### src/rtl/pipeline_stall_controller.sv
// Stall/flush sequencer: merges hazard, branch and SRAM handshake
// into per-stage freeze/flush enables, with watchdog and statistics.
module pipeline_stall_controller #(
  parameter int TIMEOUT = 64,
  parameter int CNT_W   = 16
) (
  input  logic             clk,
  input  logic             rst,
  input  logic             hazard,
  input  logic             branch_taken,
  input  logic             mem_req,
  input  logic             mem_ready,
  input  logic             clr_stats,
  output logic             pc_freeze,
  output logic             if_id_freeze,
  output logic             if_id_flush,
  output logic             id_ex_flush,
  output logic             back_freeze,
  output logic             mem_stall,
  output logic             mem_timeout,
  output logic [CNT_W-1:0] stall_cnt,
  output logic [CNT_W-1:0] flush_cnt
);

  typedef enum logic {
    RUN,
    MEM_WAIT
  } state_e;

  localparam logic [7:0] TO = 8'(TIMEOUT);

  state_e           state_q, state_d;
  logic [7:0]       wait_cnt_q, wait_cnt_d;
  logic             timeout_q, timeout_d;
  logic [CNT_W-1:0] stall_cnt_q, stall_cnt_d;
  logic [CNT_W-1:0] flush_cnt_q, flush_cnt_d;
  logic             stall;

  always_comb begin
    state_d    = state_q;
    wait_cnt_d = wait_cnt_q;
    timeout_d  = timeout_q;
    stall      = 1'b0;
    unique case (state_q)
      RUN: begin
        if (mem_req && !mem_ready) begin
          stall      = 1'b1;
          state_d    = MEM_WAIT;
          wait_cnt_d = 8'd1;
        end
      end
      MEM_WAIT: begin
        if (mem_ready) begin
          state_d    = RUN;
          wait_cnt_d = 8'd0;
        end else if (wait_cnt_q != TO) begin
          stall      = 1'b1;
          wait_cnt_d = wait_cnt_q + 8'd1;
        end else begin
          // watchdog: release the held access and flag it
          state_d    = RUN;
          wait_cnt_d = 8'd0;
          timeout_d  = 1'b1;
        end
      end
      default: begin
        state_d    = RUN;
        wait_cnt_d = 8'd0;
      end
    endcase
  end

  always_comb begin
    mem_stall    = stall;
    back_freeze  = stall;
    pc_freeze    = stall | (hazard & ~branch_taken);
    if_id_freeze = pc_freeze;
    if_id_flush  = branch_taken & ~stall;
    id_ex_flush  = (branch_taken | hazard) & ~stall;
  end

  always_comb begin
    stall_cnt_d = stall_cnt_q;
    flush_cnt_d = flush_cnt_q;
    if (pc_freeze && (stall_cnt_q != '1))
      stall_cnt_d = stall_cnt_q + 1'b1;
    if (if_id_flush && (flush_cnt_q != '1))
      flush_cnt_d = flush_cnt_q + 1'b1;
    if (clr_stats) begin
      stall_cnt_d = '0;
      flush_cnt_d = '0;
    end
  end

  always_ff @(posedge clk or negedge rst) begin
    if (!rst) begin
      state_q     <= RUN;
      wait_cnt_q  <= 8'd0;
      timeout_q   <= 1'b0;
      stall_cnt_q <= '0;
      flush_cnt_q <= '0;
    end else begin
      state_q     <= state_d;
      wait_cnt_q  <= wait_cnt_d;
      timeout_q   <= clr_stats ? 1'b0 : timeout_d;
      stall_cnt_q <= stall_cnt_d;
      flush_cnt_q <= flush_cnt_d;
    end
  end

  assign mem_timeout = timeout_q;
  assign stall_cnt   = stall_cnt_q;
  assign flush_cnt   = flush_cnt_q;

endmodule
### config.mk
export PLATFORM = ihp-sg13g2
export DESIGN_NAME = pipeline_stall_controller
export DESIGN_NICKNAME = d
export VERILOG_FILES = /design/src/rtl/pipeline_stall_controller.sv
export SDC_FILE = /design/constraint.sdc
export NUM_CORES = 1
export LEC_CHECK = 0
export BUFFER_PORTS_ARGS = -buffer_cell sg13g2_buf_2
export CORE_ASPECT_RATIO = 0.5
export CORE_MARGIN = 20
export CORE_UTILIZATION = 30
export CTS_CLUSTER_DIAMETER = 150
export DETAILED_ROUTE_END_ITERATION = 10
export SYNTH_ARGS = -nofsm -noshare
export SYNTH_HDL_FRONTEND = slang
export SYNTH_SLANG_ARGS = --single-unit
export TNS_END_PERCENT = 10
### constraint.sdc
create_clock -name clk -period 2.1 [get_ports clk]
set_input_delay 0.21 -clock clk [delete_from_list [all_inputs] [get_ports clk]]
set_output_delay 0.21 -clock clk [all_outputs]
set_load 0.02 [all_outputs]
==> results of run 1 <==
-- metal layers --
layer | up-vias | GRT usage
Metal1 | 1114 | -
Metal2 | 879 | 0.114
Metal3 | 20 | 0.0685
Metal4 | 0 | 0
Metal5 | - | 0
-- Yosys cell counts --
| master | n | area, sq um |
|---|---|---|
| dfrbpq_1 | 42 | 2060 |
| nor2_1 | 28 | 203 |
| a21oi_1 | 20 | 181 |
| nand2_1 | 20 | 145 |
| nand3_1 | 17 | 154 |
| inv_1 | 16 | 87.1 |
| nor2b_1 | 15 | 136 |
| o21ai_1 | 14 | 127 |
| mux2_1 | 11 | 200 |
| and2_1 | 9 | 81.6 |
| buf_1 | 9 | 65.3 |
| nor3_1 | 9 | 81.6 |
| and4_1 | 8 | 116 |
| nand4_1 | 8 | 87.1 |
| a221oi_1 | 6 | 87.1 |
| a21o_1 | 5 | 63.5 |
| nor4_1 | 5 | 54.4 |
| xor2_1 | 5 | 72.6 |
| nand2b_1 | 4 | 36.3 |
| or2_1 | 3 | 27.2 |
| or4_1 | 3 | 43.5 |
| xnor2_1 | 3 | 43.5 |
| and3_1 | 2 | 25.4 |
| or3_1 | 2 | 25.4 |
| a21oi_2 | 1 | 14.5 |
| a22oi_1 | 1 | 10.8 |
| and4_2 | 1 | 16.3 |
| buf_4 | 1 | 14.5 |
-- cells by family after synthesis --
| family | after synthesis | synth area share |
|---|---|---|
| compound gates | 47 | 0.114 |
| xor+xnor | 8 | 0.0273 |
| buf+inv | 26 | 0.0392 |
| flops | 42 | 0.483 |
| mux | 11 | 0.0469 |
| simple gates | 134 | 0.290 |
-- area by class of cell --
type | count | area [sq um]
sequential | 42 | 2060
multi-input combinational | 200 | 2030
clock inverter | 6 | 32.7
clock buffer | 9 | 212
inverter | 16 | 87.1
fill | 862 | 8380
timing repair buffer | 62 | 532
-- worst min-delay path by stage --
stage	startpoint	to	slack, ns
global placement	mem_timeout	mem_timeout	0.30
finish	clr_stats	stall_cnt[0]	0.22
CTS	clr_stats	stall_cnt[1]	0.21
detailed placement	mem_timeout	mem_timeout	0.30
floorplan	wait_cnt_q[6]	wait_cnt_q[6]	0.28
global route	clr_stats	stall_cnt[1]	0.22
-- power groups by stage --
stage	clock (mW)	sequential (mW)	combinational, mW
6_report	0.538	1.12	0.0985
5_1_grt	0.577	1.12	0.110
4_1_cts	0.550	1.12	0.100
3_5_place_dp	0	1.13	0.0988
3_3_place_gp	0	1.13	0.0996
2_1_floorplan	0	1.13	0.0529
-- per-stage QoR --
| stage | setup WS [ns] | instances |
|---|---|---|
| finish | 0.480 | 335 |
| global route | 0.358 | 335 |
| CTS | 0.501 | 335 |
| detailed placement | 0.533 | 320 |
| global placement | 0.532 | 320 |
| floorplan | 0.678 | 268 |
-- cell usage in the layout, fill, tap and decap left out --
master / n
o21ai_1: 14
dfrbpq_1: 42
and2_1: 9
nor3_1: 9
nor2_1: 28
or3_1: 2
and3_1: 2
nand4_1: 8
a221oi_1: 6
and4_1: 8
and4_2: 1
buf_8: 9
nand2b_1: 4
a22oi_1: 1
or4_1: 3
nor4_1: 5
a21oi_2: 1
nand2_1: 20
xor2_1: 5
nor2b_1: 15
or2_1: 3
inv_1: 22
nand3_1: 17
xnor2_1: 3
mux2_1: 11
a21oi_1: 20
a21o_1: 5
buf_2: 45
buf_1: 17
-- registers in the layout (all words and copies together) (netlist names) --
signal / count
stall_cnt: 16
mem_timeout: 1
flush_cnt: 16
wait_cnt_q: 8
state_q: 1
==> results_dict.tcl, run 1 <==
set metrics [dict create \
    slowest_stage "a221oi_1" \
    grt_max_degree 9 \
    cp_max_fo 6 \
    gp_congestion 0.476 \
    cts-root-buf "buf_8" \
    yosys_warnings 1 \
    die_area_sq_um 25900 \
    cts_setup_buffers 0 \
    top_layer_used "Metal4" \
    cts_tree "built" \
    start_kind "flop" \
    utilization 0.372 \
    syn_avg_cell_area_sq_um 15.9 \
    seq_area_frac_synth 0.483 \
    fin_tns_setup_ns 0 \
    drc 0 \
    fin_worst_skew_ns 0.00320 \
    slew_viol_final 0 \
    path_class "flop to flop" \
    track_usage 0.0445 \
    hold_buffers 0 \
    p_int_mw 1.46 \
    p_sw_mw 0.290 \
    rrSetupSlack_ns 0.48 \
    combPwrFrac 0.056 \
    wl_metal4_um 70 \
    setup_violations 0 \
    dpl.hpwl_um 6430 \
    power_mw 1.75 \
    grt_pass1_vias 2091 \
    antenna_found_initial 0 \
    drive_gt1_frac 0.167 \
    synthToLayoutAreaGrowth_pct 16.4 \
    fin_crit_ns 1.62 \
    postSynthNetCount 275 \
    grt_first_pass_wirelength_um 13200 \
    seqPwrFrac 0.637 \
    metal2_length_um 4770 \
    die_h_um 124 \
    reg2reg_depth 6 \
    htreeDepth 3 \
    ys_types 28 \
    core_sq_um 13300 \
    cts_sinks 42 \
    overflow 0 \
    hold_path.class "primary input to flop" \
    fmax_ghz 0.617 \
    max_stage_delay_ns 0.32 \
    crit_path_cell_trace "and4_1, nand4_1, a221oi_1, buf_1, nand4_1, mux2_1" \
    final_area_sq_um 4960 \
    wl_metal3_um 3400 \
    swShare 0.165 \
    num_vias 2013 \
    drtIter0Drc 62 \
    rows 21 \
    initial_core_util 0.319 \
    crit_top_cell "nand4_1" \
    clkPwrFrac 0.307 \
    fp.dieW_um 208 \
    peakVddDrop_mv 3.92 \
    status "complete, no violations" \
    clk_pin_slew_worst_paths_ns 0.03 \
    crit_arrival_ns 1.68 \
    cts_resized 0 \
    critPathCaptureType "flop" \
    cp_top_family "simple AND/OR/NAND/NOR gates" \
    drv_fanout 0 \
    clk_latency_ns 0.17 \
    clk_path_buf_depth 2 \
    synthCells 268 \
    drt-total-wl_um 8250 \
    synth_seq_cells 42 \
    nWellTaps 0 \
    detail-route-antenna-nets 0 \
    regToRegStartpoint "stall_cnt[0]" \
    crit_cells 6 \
    slew_headroom 0.803 \
    hold_viol 0 \
    dr.pass1.iters 4 \
    p_leak_nw 542 \
    whs_ns 0.215 \
    cts_inserted_buffers 9 \
    max_slew.worst_pin.slew_ns 0.494 \
    rsz0062_at_grt "false" \
    routedWlPerCell_um 24.6 \
    rr_endpoint "stall_cnt[10]" \
    ioPinCount 46 \
    place_area_sq_um 4710 \
    powerDensity_nw_per_um2 354 \
    nets 338 \
    cap_violations 0 \
    critical_path_required_ns 2.16 \
    avgViaCountPerCell 6.01 \
    antenna_cells 0 \
    port_buffers 45 \
    endpoint "stall_cnt[10]" \
    path_buf_inv 1 \
    synth_area_sq_um 4260 \
    crit_start "stall_cnt[0]" \
    hold_depth 2 \
    finalCritPeriodShare 0.771 \
]
(Power assumes the default switching activity.)
==> run 2, diff against run 1 <==
Clock period 2.1 ns to 1.7 ns, I/O delays scaled along.
==> run 2 against run 1 <==
Against the previous run:
- sequential power is 23% higher
- die area unchanged
- largest cell class unchanged
- utilization is 0.16 points higher
- flip-flop and latch count unchanged
==> results_dict.tcl, run 2 (same netlist as run 1, synthesis figures left out) <==
set metrics [dict create \
    status "complete, no violations" \
    antenna_found_initial 0 \
    place_area_sq_um 4730 \
    rsz0062_at_grt "false" \
    slowest_stage "or4_1" \
    utilization 0.373 \
    crit_arrival_ns 1.36 \
    final_area_sq_um 4980 \
    port_buffers 45 \
    combPwrFrac 0.057 \
    n_fill_cell 859 \
    clkPwrFrac 0.306 \
    die_h_um 124 \
    final_cell_mix "45 x buf_2, 42 x dfrbpq_1, 28 x nor2_1, 22 x inv_1" \
    rr_endpoint "flush_cnt[3]" \
    track_usage 0.0455 \
    htreeDepth 3 \
    path_class "flop to primary output" \
    cap_violations 0 \
    finalCritPeriodShare 0.901 \
    initial_core_util 0.319 \
    drive_gt1_frac 0.166 \
    grt_pass1_vias 2101 \
    fin_crit_ns 1.53 \
    max_slew.worst_pin.slew_ns 0.302 \
    slew_headroom 0.879 \
    grt_first_pass_wirelength_um 13500 \
    critical_path_required_ns 1.53 \
    p_sw_mw 0.359 \
    hold_viol 0 \
    hold_path.class "primary input to async pin" \
    final_common_cell "buf_2" \
    max_stage_delay_ns 0.25 \
    clk_pin_slew_worst_paths_ns 0.03 \
    nWellTaps 0 \
    cts_inserted_buffers 9 \
    cts-root-buf "buf_8" \
    fin_worst_skew_ns 0.00304 \
    powerDensity_nw_per_um2 435 \
    cts_sinks 42 \
    rrSetupSlack_ns 0.21 \
    cts_tree "built" \
    crit_start "wait_cnt_q[2]" \
    nets 341 \
    core_sq_um 13300 \
    drv_fanout 0 \
    cts_setup_buffers 0 \
    overflow 0 \
    dp.cells 323 \
    crit_path_cell_trace "or4_1, or4_1, nand2_1, inv_1, a21oi_1, buf_2" \
    peakVddDrop_mv 3.04 \
    gp_congestion 0.475 \
    hold_buffers 0 \
    fmax_ghz 0.653 \
    drt-total-wl_um 8470 \
    avgViaCountPerCell 6.16 \
    clk_latency_ns 0.17 \
    dr.pass1.iters 4 \
    ioPinCount 46 \
    power_mw 2.17 \
    final_cells 338 \
    synthToLayoutAreaGrowth_pct 16.9 \
    detail-route-antenna-nets 0 \
    dpl.hpwl_um 6680 \
    p_leak_nw 542 \
    crit_top_cell "or4_1" \
    clk_path_buf_depth 2 \
    routedWlPerCell_um 25.1 \
    drc 0 \
    setup_violations 0 \
    start_kind "flop" \
    die_area_sq_um 25900 \
    cp_max_fo 7 \
    cts_resized 0 \
    num_vias 2083 \
    slew_viol_final 0 \
    regToRegStartpoint "wait_cnt_q[2]" \
    antenna_cells 0 \
    fin_tns_setup_ns 0 \
    reg2reg_depth 5 \
    p_int_mw 1.81 \
    grt_max_degree 9 \
    critPathCaptureType "primary output" \
    drtIter0Drc 86 \
    seqPwrFrac 0.637 \
    fp.dieW_um 208 \
    rows 21 \
    swShare 0.166 \
]
-- run 2: power groups by stage --
stage	clock network [mW]	logic (mW)	registers [mW]
floorplan	0	0.0653	1.39
global placement	0	0.123	1.39
detailed placement	0	0.124	1.39
CTS	0.678	0.125	1.38
global route	0.716	0.137	1.38
finish	0.664	0.123	1.38
-- run 2: worst max path at each step --
stage | endpoint | slack, ns | depth (start not counted)
finish | id_ex_flush | 0.17 | 6
global route | id_ex_flush | 0.07 | 6
CTS | id_ex_flush | 0.14 | 6
detailed placement | flush_cnt[3] | 0.26 | 5
global placement | flush_cnt[4] | 0.27 | 6
floorplan | flush_cnt[3] | 0.28 | 6
-- run 2: area by class of cell --
| type | instances | area [sq um] | area share |
|---|---|---|---|
| Inverter | 16 | 87.1 | 0.0175 |
| Sequential cell | 42 | 2060 | 0.413 |
| Clock inverter | 6 | 32.7 | 0.00656 |
| Multi-Input combinational cell | 200 | 2030 | 0.409 |
| Clock buffer | 9 | 212 | 0.0427 |
| Timing Repair Buffer | 65 | 553 | 0.111 |
-- run 2: worst max-delay path: cells and delay by family (launching register included) --
family                 cells  cell delay, ns
AOI/OAI and AO/OA          1            0.09
DFF                        1            0.22
buffers and inverters      2            0.22
and+or+nand+nor            3            0.64
-- run 2: metal layers --
metal	global-route usage	routed length [um]
Metal2	0.119	4780
Metal5	0	0
Metal4	0.000341	246
Metal3	0.0678	3450
-- run 2: through the flow --
step	setup WS, ns	hold WS (ns)
after floorplan	0.278	0.267
after global placement	0.274	0.273
after detailed placement	0.255	0.290
after CTS	0.140	0.219
after global routing	0.0698	0.223
final	0.168	0.218
==> run 3, diff against run 2 <==
Settings changed: CORE_UTILIZATION 30 to 50, PLACE_DENSITY set to 0.74.
==> run 3 against run 2 <==
Against the previous run:
- via count decreased by 0.48%
- fmax decreased by 1.0%
- flip-flop and latch count unchanged
- count of clock-buffer cells in the layout unchanged
- combinational power about the same
- die area decreased by 31%
- critical path depth unchanged
- power decreased by 11%
- sequential power about the same
- utilization increased by 25 points
- setup slack got worse by 0.016 ns
- worst hold slack got worse by 0.096 ns
- critical path type unchanged
- largest power group unchanged
- highest routed layer unchanged
==> results_dict.tcl, run 3 (same netlist as run 1, synthesis figures left out) <==
set metrics [dict create \
    antenna_found_initial 0 \
    slew_viol_final 0 \
    final_common_cell "buf_2" \
    detail-route-antenna-nets 0 \
    die_h_um 105 \
    routedWlPerCell_um 24.0 \
    start_kind "flop" \
    fin_worst_skew_ns 0.00540 \
    place_area_sq_um 4730 \
    htreeDepth 3 \
    crit_arrival_ns 1.38 \
    drv_fanout 0 \
    cts-root-buf "buf_4" \
    fmax_ghz 0.646 \
    track_usage 0.0652 \
    p_leak_nw 210 \
    slowest_stage "or4_2" \
    drc 0 \
    power_mw 1.94 \
    port_buffers 45 \
    finalCritPeriodShare 0.911 \
    hold_viol 0 \
    slew_headroom 0.802 \
    num_vias 2073 \
    grt_pass1_vias 2143 \
    gp_congestion 0.481 \
    nets 340 \
    clk_latency_ns 0.23 \
    powerDensity_nw_per_um2 396 \
    dpl.hpwl_um 6310 \
    drtIter0Drc 98 \
    initial_core_util 0.541 \
    ioPinCount 46 \
    pre_cts_ws_ns 0.201 \
    cts_inserted_buffers 9 \
    critPathCaptureType "primary output" \
    path_class "flop to primary output" \
    dr.pass1.iters 4 \
    rsz0062_at_grt "false" \
    clk_path_buf_depth 2 \
    critical_path_required_ns 1.53 \
    clk_pin_slew_worst_paths_ns 0.04 \
    drt-total-wl_um 8090 \
    grt_first_pass_wirelength_um 13400 \
    dp.cells 323 \
    cts_setup_buffers 0 \
    cp_max_fo 7 \
    rows 16 \
    peakVddDrop_mv 7.76 \
    avgViaCountPerCell 6.15 \
    final_cell_mix "45 x buf_2, 42 x dfrbpq_1, 28 x nor2_1, 22 x inv_1, 20 x a21oi_1" \
    cts_sinks 42 \
    whs_ns 0.122 \
    nWellTaps 0 \
    hold_path.class "primary input to async pin" \
    synthToLayoutAreaGrowth_pct 14.9 \
    cts_tree "built" \
    final_area_sq_um 4890 \
    fin_ws_ns 0.152 \
    fp.dieW_um 171 \
    setup_violations 0 \
    final_cells 337 \
    antenna_cells 0 \
    core_sq_um 7870 \
    drive_gt1_frac 0.172 \
    crit_path_cell_trace "or4_1, or4_2, nand2_2, inv_1, a21oi_1, buf_2" \
    cap_violations 0 \
    fin_tns_setup_ns 0 \
    max_slew.worst_pin.slew_ns 0.498 \
    max_stage_delay_ns 0.28 \
    status "complete, no violations" \
    die_area_sq_um 17900 \
    fin_crit_ns 1.55 \
    grt_max_degree 9 \
    overflow 0 \
    utilization 0.622 \
]
[run 3: changes by cell type in the layout (fill, tap and decap cells not counted)]
cell	previous run	this run
buf_8	9	0
nand2_2	0	1
nand2_1	20	19
buf_4	0	9
or4_2	0	1
buf_1	20	19
or4_1	3	2
[run 3: power breakdown]
| part | switching (mW) | internal (mW) |
|---|---|---|
| logic | 0.0768 | 0.0449 |
| clock network | 0.237 | 0.205 |
| registers | 0.0168 | 1.36 |
[run 3: worst max-delay path, delay by kind of cell, from the launching register on]
family,cells,cell delay (ns)
DFF,1,0.23
and+or+nand+nor,3,0.63
AOI/OAI and AO/OA,1,0.08
buffers and inverters,2,0.21
[run 3: final timing paths]
kind	from	end	slack [ns]	depth (start not counted)
setup reg to reg	stall_cnt[2]	stall_cnt[14]	0.17	6
max in group asynchronous	rst	stall_cnt[9]	1.09	3
min in group clk	clr_stats	stall_cnt[8]	0.21	3
hold reg to reg	mem_timeout	mem_timeout	0.29	2
setup / recovery	wait_cnt_q[2]	id_ex_flush	0.15	6
hold / removal	rst	mem_timeout	0.12	1
[run 3: final cells by class]
type	instances	area (sq um)
Timing Repair Buffer	64	546
Clock buffer	9	131
Clock inverter	6	32.7
Fill cell	398	2970
Sequential cell	42	2060
Inverter	16	87.1
Multi-Input combinational cell	200	2040
[run 3: per-layer routing]
layer	wire length, um	part of all wire	GRT usage	up-vias
Metal1	-	-	-	1115
Metal4	189	0.023	0	0
Metal5	0	0	0	-
Metal2	4550	0.56	0.170	917
Metal3	3350	0.41	0.0998	41
[run 3: what timing repair did]
item | 4_1_cts | 5_1_grt
gates resized for setup | 1 | 1
setup endpoints to repair | 1 | 2
hold buffers | 0 | 0
